This run uses the ASAP7 PDK with modified .lib files. The gates' delay, capacitance and power values were changed, so the results differ from those of the original ASAP7. The other PDK files (.lef, .gds, wire RC) are unchanged.

`src/rtl/game_display_sched.sv`:
```
// Display/LED arbiter between the classic and infinity game engines.
// Locks the grant to one game until it ends, then optionally shows its blinking final score.
module game_display_sched #(
  parameter int unsigned HOLD_CYCLES  = 300_000_000,
  parameter int unsigned BLINK_CYCLES = 50_000_000
) (
  input  logic        clk,
  input  logic        rst_n,
  input  logic [2:0]  mode,
  input  logic        enable_game_classic,
  input  logic        enable_game_infinity,
  input  logic [15:0] seg_classic,
  input  logic [15:0] seg_infinity,
  input  logic [15:0] led_classic,
  input  logic [15:0] led_infinity,
  input  logic [4:0]  score_classic,
  input  logic [4:0]  score_infinity,
  input  logic        ack,
  output logic [15:0] seg_display,
  output logic        seg_blank,
  output logic [15:0] led,
  output logic [1:0]  grant,
  output logic        result_active
);

  localparam int unsigned HW = $clog2(HOLD_CYCLES + 1);
  localparam int unsigned BW = $clog2(BLINK_CYCLES + 1);

  typedef enum logic [1:0] {S_IDLE, S_CLASSIC, S_INFINITY, S_RESULT} state_t;

  state_t      state_q, state_d;
  logic [4:0]  score_q, score_d;
  logic [HW-1:0] hold_q;
  logic [BW-1:0] blink_q;
  logic [15:0] seg_q, led_q;
  logic [1:0]  grant_q;
  logic        blank_q, result_q;
  logic        hold_done, blink_done;
  logic [15:0] bar_c, bar_i;

  // Level n in 1..16 lights the top n LEDs; anything else lights none.
  function automatic logic [15:0] bar(input logic [15:0] n);
    if (n >= 16'd1 && n <= 16'd16) return ~(16'hFFFF >> n);
    return '0;
  endfunction

  assign bar_c      = bar(led_classic);
  assign bar_i      = bar(led_infinity);
  assign hold_done  = (hold_q == HW'(HOLD_CYCLES - 1));
  assign blink_done = (blink_q == BW'(BLINK_CYCLES - 1));

  always_comb begin
    state_d = state_q;
    score_d = score_q;
    unique case (state_q)
      S_IDLE: begin
        if (enable_game_classic)       state_d = S_CLASSIC;
        else if (enable_game_infinity) state_d = S_INFINITY;
      end
      S_CLASSIC: begin
        if (!enable_game_classic) begin
          score_d = score_classic;
          state_d = (mode == 3'd3) ? S_RESULT : S_IDLE;
        end
      end
      S_INFINITY: begin
        if (!enable_game_infinity) begin
          score_d = score_infinity;
          state_d = (mode == 3'd3) ? S_RESULT : S_IDLE;
        end
      end
      S_RESULT: begin
        if (enable_game_classic)       state_d = S_CLASSIC;
        else if (enable_game_infinity) state_d = S_INFINITY;
        else if (ack || hold_done)     state_d = S_IDLE;
      end
      default: state_d = S_IDLE;
    endcase
  end

  // Outputs are decoded from the state being entered so they appear on the same edge as the transition.
  always_ff @(posedge clk or negedge rst_n) begin
    if (!rst_n) begin
      state_q  <= S_IDLE;
      score_q  <= '0;
      hold_q   <= '0;
      blink_q  <= '0;
      seg_q    <= '0;
      led_q    <= '0;
      grant_q  <= '0;
      blank_q  <= 1'b0;
      result_q <= 1'b0;
    end else begin
      state_q  <= state_d;
      score_q  <= score_d;
      hold_q   <= '0;
      blink_q  <= '0;
      seg_q    <= '0;
      led_q    <= '0;
      grant_q  <= '0;
      blank_q  <= 1'b0;
      result_q <= 1'b0;
      unique case (state_d)
        S_CLASSIC: begin
          grant_q <= 2'b01;
          seg_q   <= seg_classic;
          led_q   <= bar_c;
        end
        S_INFINITY: begin
          grant_q <= 2'b10;
          seg_q   <= seg_infinity;
          led_q   <= bar_i;
        end
        S_RESULT: begin
          result_q <= 1'b1;
          seg_q    <= {11'b0, score_d};
          if (state_q == S_RESULT) begin
            hold_q <= hold_q + HW'(1);
            if (blink_done) begin
              blink_q <= '0;
              blank_q <= ~blank_q;
            end else begin
              blink_q <= blink_q + BW'(1);
              blank_q <= blank_q;
            end
          end
        end
        default: ;
      endcase
    end
  end

  assign seg_display   = seg_q;
  assign seg_blank     = blank_q;
  assign led           = led_q;
  assign grant         = grant_q;
  assign result_active = result_q;

endmodule

```
`config.mk`:
```
export PLATFORM = asap7
export DESIGN_NAME = game_display_sched
export DESIGN_NICKNAME = d
export VERILOG_FILES = /design/src/rtl/game_display_sched.sv
export SDC_FILE = /design/constraint.sdc
export NUM_CORES = 1
export LEC_CHECK = 0
export BUFFER_PORTS_ARGS = -buffer_cell BUFx2_ASAP7_75t_R
export CAP_MARGIN = 20
export CORE_UTILIZATION = 60
export CORNER = TC
export DETAILED_ROUTE_END_ITERATION = 10
export GPL_ROUTABILITY_DRIVEN = 0
export PLACE_DENSITY = 0.87
export SYNTH_ARGS = -nofsm -noshare
export SYNTH_HDL_FRONTEND = slang
export SYNTH_SLANG_ARGS = --single-unit
export TC_NLDM_LIB_FILES = /design/modified/asap7sc7p5t_AO_RVT_TT_nldm_211120.lib /design/modified/asap7sc7p5t_INVBUF_RVT_TT_nldm_220122.lib /design/modified/asap7sc7p5t_OA_RVT_TT_nldm_211120.lib /design/modified/asap7sc7p5t_SIMPLE_RVT_TT_nldm_211120.lib /design/modified/asap7sc7p5t_SEQ_RVT_TT_nldm_220123.lib
```
`constraint.sdc`:
```
# times in ps, capacitances in fF
create_clock -name clk -period 1410 [get_ports clk]
set_clock_uncertainty 20 [all_clocks]
set_input_delay 141 -clock clk [delete_from_list [all_inputs] [get_ports clk]]
set_output_delay 141 -clock clk [all_outputs]
set_load 2 [all_outputs]
```
`asap7_excerpts/config.mk`:
```
# Some lines of asap7/config.mk
# A value set with ?= is a default, which the design's own settings replace.
export DONT_USE_CELLS          = *x1p*_ASAP7* *xp*_ASAP7*
export DONT_USE_CELLS          += SDF* ICG*
export IO_PLACER_H             ?= M4
export IO_PLACER_V             ?= M5
export MIN_ROUTING_LAYER       ?= M2
export MIN_CLK_ROUTING_LAYER   ?= M4
export MAX_ROUTING_LAYER       ?= M7
```
`asap7_excerpts/tech.lef`:
```
# Some lines of asap7/lef/asap7_tech_1x_201209.lef
LAYER M1
  TYPE ROUTING ;
  DIRECTION VERTICAL ;
  PITCH 0.036 ;
  WIDTH 0.018 ;
END M1
LAYER M2
  TYPE ROUTING ;
  DIRECTION HORIZONTAL ;
  WIDTH 0.018 ;
  PITCH 0.045 0.036 ;
END M2
LAYER M3
  TYPE ROUTING ;
  DIRECTION VERTICAL ;
  PITCH 0.036 ;
  WIDTH 0.018 ;
END M3
LAYER M4
  TYPE ROUTING ;
  DIRECTION HORIZONTAL ;
  PITCH 0.048 ;
  WIDTH 0.024 ;
END M4
LAYER M5
  TYPE ROUTING ;
  DIRECTION VERTICAL ;
  PITCH 0.048 ;
  WIDTH 0.024 ;
END M5
LAYER M6
  TYPE ROUTING ;
  DIRECTION HORIZONTAL ;
  PITCH 0.064 ;
  WIDTH 0.032 ;
END M6
LAYER M7
  TYPE ROUTING ;
  DIRECTION VERTICAL ;
  PITCH 0.064 ;
  WIDTH 0.032 ;
  TYPE ROUTING ;
  DIRECTION VERTICAL ;
END M7
# Some lines of asap7/lef/asap7sc7p5t_28_R_1x_220121a.lef
SITE asap7sc7p5t
  CLASS CORE ;
  SIZE 0.054 BY 0.270 ;
END asap7sc7p5t
```
`asap7_excerpts/setRC.tcl`:
```
# Some lines of asap7/setRC.tcl
# Resistance in kohm and capacitance in fF, per um of wire. Final timing uses extracted values instead.
set_layer_rc -layer M2 -resistance 4.62311E-02 -capacitance 1.84542E-01
set_layer_rc -layer M3 -resistance 3.63251E-02 -capacitance 1.53955E-01
set_layer_rc -layer M4 -resistance 2.03083E-02 -capacitance 1.89434E-01
set_layer_rc -layer M5 -resistance 1.93005E-02 -capacitance 1.71593E-01
set_layer_rc -layer M6 -resistance 1.18619E-02 -capacitance 1.76146E-01
set_layer_rc -layer M7 -resistance 1.25311E-02 -capacitance 1.47030E-01
set_wire_rc -signal -resistance 3.23151E-02 -capacitance 1.73323E-01
set_wire_rc -clock -resistance 5.13971E-02 -capacitance 1.44549E-01
```
`asap7_excerpts/modified/cells.lib`:
```
/* modified .lib: these are not the original PDK's values */
/* An excerpt, not the whole library; the values are the modified ones that the flow read. It holds,
   for a selection of cell families, the type with the most instances after synthesis of the first
   run. It also covers part of the worst setup path after layout of the first run. Some of that
   path's arcs have their delay table, with only the index points near the path's slews and loads.
   The other tables are samples, cut to their first index points. Units and nominal conditions, the
   same in each file, are given once. Other cells, attributes and tables are omitted. */
/* /design/modified/asap7sc7p5t_AO_RVT_TT_nldm_211120.lib (modified) */
library (asap7sc7p5t_AO_RVT_TT_nldm_211120) {
  delay_model : table_lookup;
  capacitive_load_unit (1,ff);
  leakage_power_unit : "1pW";
  time_unit : "1ps";
  voltage_unit : "1V";
  nom_voltage : 0.7;
  lu_table_template (delay_template_7x7_x1) {
    variable_1 : input_net_transition;
    variable_2 : total_output_net_capacitance;
  }
  cell (AO21x1_ASAP7_75t_R) {
    area : 0.08748;
    leakage_power () {
      value : 61.8798;
    }
    pin (Y) {
      direction : output;
      function : "(A1 * A2) + (B)";
      timing () {
        related_pin : "A1";
        timing_sense : positive_unate;
        timing_type : combinational;
        cell_rise (delay_template_7x7_x1) {
          index_1 ("5, 10");
          index_2 ("0.72, 1.44");
          values ( \
            "28.945, 34.6262", \
            "30.8683, 36.5467" \
          );
        }
      }
    }
    pin (A1) {
      direction : input;
      capacitance : 0.533784;
    }
    pin (A2) {
      direction : input;
      capacitance : 0.547219;
    }
    pin (B) {
      direction : input;
      capacitance : 0.547908;
    }
  }
}
/* /design/modified/asap7sc7p5t_INVBUF_RVT_TT_nldm_220122.lib (modified) */
library (asap7sc7p5t_INVBUF_RVT_TT_nldm_211120) {
  lu_table_template (delay_template_7x7_x1) {
    variable_1 : input_net_transition;
    variable_2 : total_output_net_capacitance;
  }
  cell (BUFx2_ASAP7_75t_R) {
    area : 0.0729;
    leakage_power () {
      value : 70.9415;
    }
    pin (Y) {
      direction : output;
      function : "A";
      timing () {
        related_pin : "A";
        timing_sense : positive_unate;
        timing_type : combinational;
        cell_rise (delay_template_7x7_x1) {
          index_1 ("5, 10, 20");
          index_2 ("1.44, 2.88, 5.76");
          values ( \
            "17.4819, 20.9046, 27.0723", \
            "19.317, 22.6678, 28.9485", \
            "22.6519, 26.0253, 32.1658" \
          );
        }
      }
    }
    pin (A) {
      direction : input;
      capacitance : 0.464823;
    }
  }
  cell (INVx1_ASAP7_75t_R) {
    area : 0.04374;
    leakage_power () {
      value : 21.4867;
    }
    pin (Y) {
      direction : output;
      function : "!A";
      timing () {
        related_pin : "A";
        timing_sense : negative_unate;
        timing_type : combinational;
        cell_rise (delay_template_7x7_x1) {
          index_1 ("5, 10, 20");
          index_2 ("0.72, 1.44");
          values ( \
            "7.73601, 11.0222", \
            "9.74328, 13.0098", \
            "12.9844, 17.1008" \
          );
        }
      }
    }
    pin (A) {
      direction : input;
      capacitance : 0.756312;
    }
  }
}
/* /design/modified/asap7sc7p5t_OA_RVT_TT_nldm_211120.lib (modified) */
library (asap7sc7p5t_OA_RVT_TT_nldm_211120) {
  lu_table_template (delay_template_7x7_x1) {
    variable_1 : input_net_transition;
    variable_2 : total_output_net_capacitance;
  }
  cell (OAI21x1_ASAP7_75t_R) {
    area : 0.11664;
    leakage_power () {
      value : 65.84;
    }
    pin (Y) {
      direction : output;
      function : "(!A1 * !A2) + (!B)";
      timing () {
        related_pin : "A1";
        timing_sense : negative_unate;
        timing_type : combinational;
        cell_rise (delay_template_7x7_x1) {
          index_1 ("5, 10, 20");
          index_2 ("0.72, 1.44, 2.88");
          values ( \
            "16.5306, 21.0902, 30.1395", \
            "18.9578, 23.5632, 32.6696", \
            "23.9923, 28.8368, 37.9749" \
          );
        }
      }
    }
    pin (A1) {
      direction : input;
      capacitance : 1.33488;
    }
    pin (A2) {
      direction : input;
      capacitance : 1.143;
    }
    pin (B) {
      direction : input;
      capacitance : 1.50083;
    }
  }
}
/* /design/modified/asap7sc7p5t_SIMPLE_RVT_TT_nldm_211120.lib (modified) */
library (asap7sc7p5t_SIMPLE_RVT_TT_nldm_211120) {
  lu_table_template (delay_template_7x7_x1) {
    variable_1 : input_net_transition;
    variable_2 : total_output_net_capacitance;
  }
  power_lut_template (power_template_7x7_x1) {
    variable_1 : input_transition_time;
    variable_2 : total_output_net_capacitance;
  }
  cell (AND3x1_ASAP7_75t_R) {
    area : 0.08748;
    leakage_power () {
      value : 55.418;
    }
    pin (Y) {
      direction : output;
      function : "(A * B * C)";
      internal_power () {
        related_pin : "C";
        rise_power (power_template_7x7_x1) {
          index_1 ("5, 10, 20");
          index_2 ("0.72, 1.44, 2.88");
          values ( \
            "0.117303, 0.12242, 0.127919", \
            "0.113445, 0.118328, 0.12386", \
            "0.107759, 0.112188, 0.114937" \
          );
        }
      }
    }
    pin (A) {
      direction : input;
      capacitance : 0.495394;
    }
    pin (B) {
      direction : input;
      capacitance : 0.464533;
    }
    pin (C) {
      direction : input;
      capacitance : 0.463924;
    }
  }
  cell (AND4x2_ASAP7_75t_R) {
    area : 0.11664;
    pin (Y) {
      direction : output;
      function : "(A * B * C * D)";
      timing () {
        related_pin : "D";
        timing_sense : positive_unate;
        timing_type : combinational;
        cell_rise (delay_template_7x7_x1) {
          index_1 ("20, 40");
          index_2 ("1.44, 2.88");
          values ( \
            "61.0191, 68.5549", \
            "65.386, 72.9249" \
          );
        }
      }
    }
    pin (A) {
      direction : input;
      capacitance : 0.499046;
    }
    pin (B) {
      direction : input;
      capacitance : 0.46297;
    }
    pin (C) {
      direction : input;
      capacitance : 0.460894;
    }
    pin (D) {
      direction : input;
      capacitance : 0.475285;
    }
  }
  cell (MAJx2_ASAP7_75t_R) {
    area : 0.13122;
    leakage_power () {
      value : 121.917;
    }
    pin (Y) {
      direction : output;
      function : "(A * B) + (A * C) + (B * C)";
      timing () {
        related_pin : "A";
        timing_sense : positive_unate;
        timing_type : combinational;
        cell_rise (delay_template_7x7_x1) {
          index_1 ("5, 10");
          index_2 ("1.44, 2.88, 5.76");
          values ( \
            "30.9652, 36.4599, 45.7895", \
            "33.0731, 38.5568, 47.8859" \
          );
        }
      }
    }
    pin (A) {
      direction : input;
      capacitance : 0.591642;
    }
    pin (B) {
      direction : input;
      capacitance : 1.11643;
    }
    pin (C) {
      direction : input;
      capacitance : 0.94942;
    }
  }
  cell (NAND2x1_ASAP7_75t_R) {
    area : 0.08748;
    leakage_power () {
      value : 48.3548;
    }
    pin (Y) {
      direction : output;
      function : "(!A) + (!B)";
      timing () {
        related_pin : "B";
        timing_sense : negative_unate;
        timing_type : combinational;
        cell_rise (delay_template_7x7_x1) {
          index_1 ("10, 20, 40");
          index_2 ("0.72, 1.44, 2.88");
          values ( \
            "14.6333, 18.9628, 27.4209", \
            "19.1641, 24.1631, 32.6182", \
            "25.5973, 32.4177, 43.0361" \
          );
        }
      }
      internal_power () {
        related_pin : "B";
        rise_power (power_template_7x7_x1) {
          index_1 ("5, 10");
          index_2 ("0.72, 1.44, 2.88");
          values ( \
            "0.283087, 0.294348, 0.303468", \
            "0.27195, 0.280773, 0.290978" \
          );
        }
      }
    }
    pin (A) {
      direction : input;
      capacitance : 0.881263;
    }
    pin (B) {
      direction : input;
      capacitance : 0.881395;
    }
  }
  cell (NOR2x1_ASAP7_75t_R) {
    area : 0.08748;
    leakage_power () {
      value : 55.8027;
    }
    pin (Y) {
      direction : output;
      function : "(!A * !B)";
      timing () {
        related_pin : "A";
        timing_sense : negative_unate;
        timing_type : combinational;
        cell_rise (delay_template_7x7_x1) {
          index_1 ("5, 10");
          index_2 ("0.72, 1.44, 2.88");
          values ( \
            "9.78094, 12.7377, 18.5626", \
            "11.3655, 14.3456, 20.2008" \
          );
        }
      }
    }
    pin (A) {
      direction : input;
      capacitance : 1.23167;
    }
    pin (B) {
      direction : input;
      capacitance : 1.25113;
    }
  }
  cell (OR3x1_ASAP7_75t_R) {
    area : 0.08748;
    leakage_power () {
      value : 63.2234;
    }
    pin (Y) {
      direction : output;
      function : "(A) + (B) + (C)";
    }
    pin (A) {
      direction : input;
      capacitance : 0.65066;
    }
    pin (B) {
      direction : input;
      capacitance : 0.608368;
    }
    pin (C) {
      direction : input;
      capacitance : 0.608683;
    }
  }
  cell (OR3x2_ASAP7_75t_R) {
    area : 0.10206;
    pin (Y) {
      direction : output;
      function : "(A) + (B) + (C)";
      timing () {
        related_pin : "A";
        timing_sense : positive_unate;
        timing_type : combinational;
        cell_fall (delay_template_7x7_x1) {
          index_1 ("40, 80, 160");
          index_2 ("5.76, 11.52");
          values ( \
            "84.6112, 102.158", \
            "101.02, 118.922", \
            "124.691, 142.809" \
          );
        }
      }
    }
    pin (A) {
      direction : input;
      capacitance : 0.650606;
    }
    pin (B) {
      direction : input;
      capacitance : 0.606223;
    }
    pin (C) {
      direction : input;
      capacitance : 0.638517;
    }
  }
  cell (TIEHIx1_ASAP7_75t_R) {
    area : 0.04374;
    leakage_power () {
      value : 0.762845;
    }
    pin (H) {
      direction : output;
      function : "1";
    }
  }
  cell (XOR2x2_ASAP7_75t_R) {
    area : 0.16038;
    leakage_power () {
      value : 119.647;
    }
    pin (Y) {
      direction : output;
      function : "(A * !B) + (!A * B)";
      timing () {
        related_pin : "A";
        timing_sense : positive_unate;
        timing_type : combinational;
        when : "!B";
        cell_rise (delay_template_7x7_x1) {
          index_1 ("5, 10");
          index_2 ("1.44, 2.88");
          values ( \
            "23.9652, 28.0296", \
            "25.2202, 29.2818" \
          );
        }
      }
    }
    pin (A) {
      direction : input;
      capacitance : 0.874795;
    }
    pin (B) {
      direction : input;
      capacitance : 0.923429;
    }
  }
}
/* /design/modified/asap7sc7p5t_SEQ_RVT_TT_nldm_220123.lib (modified) */
library (asap7sc7p5t_SEQ_RVT_TT_nldm_220123) {
  lu_table_template (delay_template_7x7) {
    variable_1 : input_net_transition;
    variable_2 : total_output_net_capacitance;
  }
  power_lut_template (passive_power_template_7x1) {
    variable_1 : input_transition_time;
  }
  cell (DFFASRHQNx1_ASAP7_75t_R) {
    area : 0.37908;
    leakage_power () {
      value : 248.157;
    }
    pin (QN) {
      direction : output;
      function : "IQN";
      timing () {
        related_pin : "CLK";
        timing_sense : non_unate;
        timing_type : rising_edge;
        cell_fall (delay_template_7x7) {
          index_1 ("20, 40, 80");
          index_2 ("2.88, 5.76");
          values ( \
            "93.275, 110.602", \
            "100.586, 117.918", \
            "111.191, 128.528" \
          );
        }
      }
    }
    pin (CLK) {
      direction : input;
      capacitance : 0.481415;
      internal_power () {
        when : "(!D * !RESETN * !SETN * !QN)";
        rise_power (passive_power_template_7x1) {
          index_1 ("5, 10");
          values ( \
            "0.307066, 0.303724" \
          );
        }
      }
    }
    pin (D) {
      direction : input;
      capacitance : 0.584146;
    }
    pin (RESETN) {
      direction : input;
      capacitance : 0.769382;
    }
    pin (SETN) {
      direction : input;
      capacitance : 1.12263;
    }
    ff (IQN,IQNN) {
      clear : "!SETN";
      clocked_on : "CLK";
      next_state : "!D";
      preset : "!RESETN";
    }
  }
}
```
(results with the modified .lib)
# Cells and area after synthesis of the first run, for the excerpt's cell types
# cell count total_area_um2
set synth_cells_by_type {}
lappend synth_cells_by_type {DFFASRHQNx1 98 37.150}
lappend synth_cells_by_type {INVx1 62 2.712}
lappend synth_cells_by_type {AND3x1 41 3.587}
lappend synth_cells_by_type {BUFx2 36 2.624}
lappend synth_cells_by_type {NAND2x1 32 2.799}
lappend synth_cells_by_type {OR3x1 31 2.712}
lappend synth_cells_by_type {AO21x1 22 1.925}
lappend synth_cells_by_type {XOR2x2 14 2.245}
lappend synth_cells_by_type {OAI21x1 12 1.400}
lappend synth_cells_by_type {NOR2x1 9 0.787}
lappend synth_cells_by_type {MAJx2 2 0.262}
lappend synth_cells_by_type {AND4x2 1 0.117}
lappend synth_cells_by_type {OR3x2 1 0.102}
lappend synth_cells_by_type {TIEHIx1 1 0.044}
lappend synth_cells_by_type {{other types (14)} 139 15.499}
lappend synth_cells_by_type {{all cells} 501 73.964}

# Worst setup path after layout of the first run, arc by arc
# Extracted parasitics: loads include the wires, and delays are computed at the effective capacitance, not at the whole load.
dict set report layout_launch {
  path_kind {register -> register}
  launch_clk_at_ps 64.7
}
# cell arc edges input_wire_delay_ps input_transition_ps load_cap_fF cell_delay_ps out_arrival_ps
set layout_path_arcs {}
lappend layout_path_arcs {DFFASRHQNx1 {CLK to QN} {rise to fall} 0.0 28.4 4.12 103.7 168.3}
lappend layout_path_arcs {OR5x1 {E to Y} {fall to fall} 0.2 61.7 3.72 110.5 279.0}
lappend layout_path_arcs {OR5x1 {E to Y} {fall to fall} 0.5 61.9 6.36 127.3 406.9}
lappend layout_path_arcs {OR3x2 {A to Y} {fall to fall} 0.8 90.1 6.54 106.0 513.6}
lappend layout_path_arcs {OR5x1 {E to Y} {fall to fall} 0.8 54.7 1.53 92.9 607.3}
lappend layout_path_arcs {NAND2x1 {B to Y} {fall to rise} 0.1 36.8 0.52 22.7 630.1}
lappend layout_path_arcs {AND4x2 {D to Y} {rise to rise} 0.0 27.7 0.72 58.9 689.0}
dict set report layout_capture {
  arrival_time_ps 689.1
  t_required_ps 1431.0
  setup_slack_ps 741.9
}

(results with the modified .lib)
==> impl_metrics.tcl, run 1 <==
set metrics [dict create \
    status "finished, final reports clean" \
    slew_viol_final 0 \
    drt_iter0_drc 219 \
    gr-usage-all-layers_pct 10.2 \
    numCtsBuffers 9 \
    hold_class "input port to asynchronous set/reset pin" \
    post-place-cells 760 \
    first_pass_iters 4 \
    p_per_area_mw_per_mm2 1750 \
    seq_area_frac_synth_pct 50.2 \
    p_total_mw 0.155 \
    clk_path_buf_depth 2 \
    rsz0062_at_grt "false" \
    crit_end "blink_q[23]" \
    ys_ff_latch 98 \
    ant_nets 0 \
    crit_path_start_kind "flip-flop" \
    htreeDepth 3 \
    crit_path_max_incr_delay_ps 127 \
    fp.dieH_um 13.1 \
    rows 40 \
    worstSetupStartpoint "blink_q[0]" \
    crit_fanout 8 \
    syn2layout_area_growth_pct 20.0 \
    holdBufCountCts 0 \
    wl_m3_um 707 \
    layout_common_cells "BUFx2, DFFASRHQNx1, TIEHIx1, INVx1, AND3x1" \
    cp_top_family "simple AND/OR/NAND/NOR gates" \
    die_area_um2 172 \
    cts_resized 0 \
    cts_root_buf "BUFx4" \
    hpwl_um 1070 \
    drc 0 \
    arrival_ps 689 \
    finalHoldViolations 0 \
    drt-total-wl_um 1370 \
    grt_pass1_vias 5026 \
    crit_buf_inv 0 \
    p_leak_nw 36.7 \
    path_cells "OR5x1 -> OR5x1 -> OR3x2 -> OR5x1 -> NAND2x1 -> AND4x2" \
    vias 5236 \
    io-pin-count 118 \
    synth_area_per_cell_um2 0.148 \
    required_ps 1431 \
    antenna_cells 0 \
    clk_latency_ps 66 \
    min_period_over_period_pct 47.4 \
    grt_pass1_wl_um 2300 \
    yosysWarnings 1 \
    r2r_cells 6 \
    cp_num_cells 6 \
    viasPerCell 6.75 \
    path_common_cell "OR5x1" \
    overflow 0 \
    r2r-start "blink_q[0]" \
    dieWidth_um 13.1 \
    io_buffers 117 \
    drt-m2-wl_um 451 \
    cap_violations 0 \
    wl_m4_um 150 \
    start_util_pct 61.9 \
    multi_input_area_um2 31.3 \
    peakVddDrop_mv 1.31 \
    wl_per_cell_um 1.76 \
    cts_tree "built" \
    setup_viol 0 \
    final_cells 776 \
    crit_type "flip-flop to flip-flop" \
    fillers 568 \
    post-cts-setup-buffers 0 \
    final_common_cell "BUFx2" \
    yosysUniqueCellTypes 28 \
    synth_ff_type "DFFASRHQNx1" \
    async_flop_share_pct 100 \
    fin_tns_setup_ps 0 \
    syn_area_um2 74.0 \
    rrSetupSlack_ps 742 \
    grt_max_degree 79 \
    slowest_stage "OR5x1" \
    highest_layer "M5" \
    cts.clk_slew.worst_paths_ps 29 \
    fin_crit_ps 668 \
    syn_inst 501 \
    clock.fmax_ghz 1.50 \
    worstSetupEndpointType "flip-flop" \
    cts.sinks 98 \
    tightest_slew_ps 180 \
    regArea_um2 37.1 \
    reg2reg_to "blink_q[23]" \
    drive_gt1_share_pct 30.3 \
    coreArea_um2 120 \
    slew_headroom_pct 43.6 \
    nets 774 \
]
==> Yosys cell counts, types with 9 or more instances <==
master | instances | area share (%)
AND4x1 | 20 | 2.8
OAI21x1 | 12 | 1.9
BUFx2 | 36 | 3.5
OR4x1 | 21 | 2.9
OR2x2 | 14 | 1.7
DFFASRHQNx1 | 98 | 50
INVx1 | 62 | 3.7
XOR2x2 | 14 | 3.0
OR3x1 | 31 | 3.7
OR5x1 | 11 | 1.7
AO21x1 | 22 | 2.6
NAND2x1 | 32 | 3.8
NOR2x1 | 9 | 1.1
AO32x1 | 18 | 2.8
AND3x1 | 41 | 4.8
AND2x2 | 25 | 3.0
==> worst reg2reg max path, stage delays in order, from the launching register on <==
cell         delay, ps
DFFASRHQNx1        104
OR5x1              111
OR5x1              128
OR3x2              107
OR5x1               94
NAND2x1             23
AND4x2              59
==> logic make-up after synthesis <==
| family | after synthesis | share of synthesized area [%] |
|---|---|---|
| AND/OR/NAND/NOR | 207 | 25.8 |
| AO/OA/AOI/OAI | 74 | 11.9 |
| adder cells (fa/ha/maj) | 2 | 0.355 |
| buffers and inverters | 99 | 7.33 |
| flip-flops | 98 | 50.2 |
| XOR/XNOR | 20 | 4.34 |
| other | 1 | 0.0591 |
==> routing by layer <==
layer | global-route usage (%) | up-vias
M1 | - | 2013
M2 | 22.4 | 2775
M3 | 21.0 | 371
M4 | 3.58 | 77
M5 | 3.25 | 0
M6 | 0 | 0
M7 | 0 | -
==> stage by stage <==
step                      utilization, %  hold slack (ps)  worst slack (ps)  cell area [um2]
after floorplan                        -             77.3               805             78.2
after detailed placement            72.4             81.2               731             86.5
after CTS                           74.0             42.1               744             88.5
after global routing                74.3             39.3               726             88.8
final                               74.3             43.1               742             88.8
after global placement              72.4             80.8               744             86.5
==> power by group <==
part | leakage (nW) | switching (mW) | total, mW | internal (mW)
clock | 1.28 | 0.0270 | 0.0546 | 0.0276
combinational | 23.0 | 0.0165 | 0.0339 | 0.0173
sequential | 12.4 | 0.00222 | 0.0667 | 0.0645
total | 36.7 | 0.0458 | 0.155 | 0.109
==> worst min path at each step <==
stage	endpoint	cells after the start
3_3_place_gp	hold_q[3]	2
6_report	seg_blank	1
5_1_grt	seg_blank	1
3_5_place_dp	hold_q[3]	2
2_1_floorplan	hold_q[7]	2
4_1_cts	seg_blank	1
==> registers in the layout, indices dropped and copies added, names as in the netlist <==
signal         flops
result_active      1
score_q            5
seg_display       16
blink_q           26
state_q            2
grant              2
led               16
hold_q            29
seg_blank          1
==> layout make-up <==
class	count	area share (%)
Inverter	62	3.05
Multi-Input combinational cell	303	35.3
Sequential cell	98	41.8
Clock buffer	12	1.92
Clock inverter	3	0.230
Timing Repair Buffer	120	10.2
Tie cell	98	4.83
Tap cell	80	2.63
Power figures use the tool's default switching activity.
==> inputs of run 2 (changes only) <==
Settings changed: CORE_UTILIZATION 60 to 56, PLACE_DENSITY 0.87 to 0.82.
Clock period 1410 ps to 650 ps, I/O delays scaled along.
(results with the modified .lib)
==> run 2 against run 1 <==
Against the previous run: worst setup slack worse by 710 ps; via count up 2.0%; clock power up 100%; routed wire length down 0.73%; global-route usage down 0.66 points; final area up 0.87%; core utilization down 5.3 points; largest cell class unchanged; largest power group unchanged; highest routed layer unchanged.
==> impl_metrics.tcl, run 2 (synthesis results as in run 1) <==
set metrics [dict create \
    status "finished, final reports clean" \
    fp.dieH_um 13.5 \
    cts_root_buf "BUFx4" \
    vias 5339 \
    rows 42 \
    cts.clk_slew.worst_paths_ps 32 \
    fin_tns_setup_ps 0 \
    crit_fanout 56 \
    layout_common_cells "BUFx2, DFFASRHQNx1, TIEHIx1, INVx1, AND3x1" \
    finalInstanceArea_um2 89.6 \
    wl_per_cell_um 1.71 \
    setup_viol 0 \
    largest_register "hold_q" \
    nets 787 \
    dieWidth_um 13.5 \
    worstSetupStartpoint "hold_q[0]" \
    whs_ps 4.33 \
    r2r-start "hold_q[0]" \
    slew_viol_final 0 \
    drt_iter0_drc 122 \
    drive_gt1_share_pct 31.6 \
    clock.fmax_ghz 1.62 \
    final_util_pct 69.0 \
    final_cells 793 \
    antenna_cells 0 \
    numCtsBuffers 9 \
    r2r_cells 7 \
    rrSetupSlack_ps 34 \
    required_ps 690 \
    dpl_cell_area_um2 87.2 \
    cap_violations 0 \
    gr-usage-all-layers_pct 9.53 \
    p_per_area_mw_per_mm2 3690 \
    dp_slack_ps 38.3 \
    hpwl_um 1050 \
    fin_crit_ps 616 \
    tightest_slew_ps 171 \
    setup_ws_ps 34.2 \
    crit_type "flip-flop to flip-flop" \
    worstHoldStart "seg_infinity[8]" \
    slew_headroom_pct 46.6 \
    hold_class "input port to flip-flop" \
    coreArea_um2 130 \
    syn2layout_area_growth_pct 21.1 \
    p_leak_nw 37.2 \
    worstSetupEndpointType "flip-flop" \
    rsz0062_at_grt "false" \
    die_area_um2 182 \
    drc 0 \
    clk_latency_ps 66 \
    io-pin-count 118 \
    peakVddDrop_mv 1.63 \
    arrival_ps 656 \
    viasPerCell 6.73 \
    crit_path_start_kind "flip-flop" \
    largest_reg_flops 29 \
    cts.sinks 98 \
    finalHoldViolations 0 \
    clk_path_buf_depth 2 \
    start_util_pct 57.0 \
    grt_pass1_vias 5187 \
    htreeDepth 3 \
    grt_pass1_wl_um 2280 \
    first_pass_iters 4 \
    largestRegisters "hold_q (29), blink_q (26)" \
    post-place-cells 770 \
    cts_tree "built" \
    grt_max_degree 57 \
    io_buffers 117 \
    overflow 0 \
    p_total_mw 0.330 \
    min_period_over_period_pct 94.7 \
    ant_nets 0 \
    crit_end "hold_q[23]" \
    cts_resized 0 \
    reg2reg_to "hold_q[23]" \
    final_common_cell "BUFx2" \
    drt-total-wl_um 1360 \
]
run 2: changes by cell type in the layout (fill, tap and decap cells not counted), sizes merged:
cell,before,now
BUF,132,145
run 2: routing by layer:
layer	track usage (%)	routed length, um
M2	20.1	438
M3	19.4	683
M4	3.67	163
M5	3.92	69
M6	0	0
M7	0	0
run 2: area by class of cell:
class                           instances  area [um2]
Clock buffer                           12        1.49
Clock inverter                          3       0.233
Fill cell                             634        40.3
Inverter                               62        2.71
Multi-Input combinational cell        303        31.3
Sequential cell                        98        37.1
Tap cell                               84        2.45
Tie cell                               98        4.29
Timing Repair Buffer                  133        9.89
run 2: worst min-delay path by stage:
stage | to | slack, ps | cells after the start
after floorplan | blink_q[0] | 18 | 0
after global placement | blink_q[13] | 67 | 1
after detailed placement | blink_q[13] | 68 | 1
after CTS | seg_display[6] | 0.7 | 2
after global routing | seg_display[10] | 0.2 | 2
final | seg_display[8] | 4 | 2
run 2: critical path: stages (launching register included):
cell and delay (ps):
DFFASRHQNx1 104, OR4x1 102, OR2x2 63, OR4x1 68, AO21x1 74, AND5x1 72
BUFx6f 35, AND2x2 58
run 2: repair_timing:
| item | in CTS | in global routing |
|---|---|---|
| hold endpoints to repair | 53 | 7 |
| hold buffers | 1 | 7 |
| setup buffers | 0 | 0 |
run 2: power by group:
part	leakage (nW)	switching, mW	total, mW	internal (mW)
clock	1.10	0.0591	0.111	0.0515
combinational	23.8	0.0361	0.0744	0.0383
sequential	12.4	0.00506	0.145	0.140
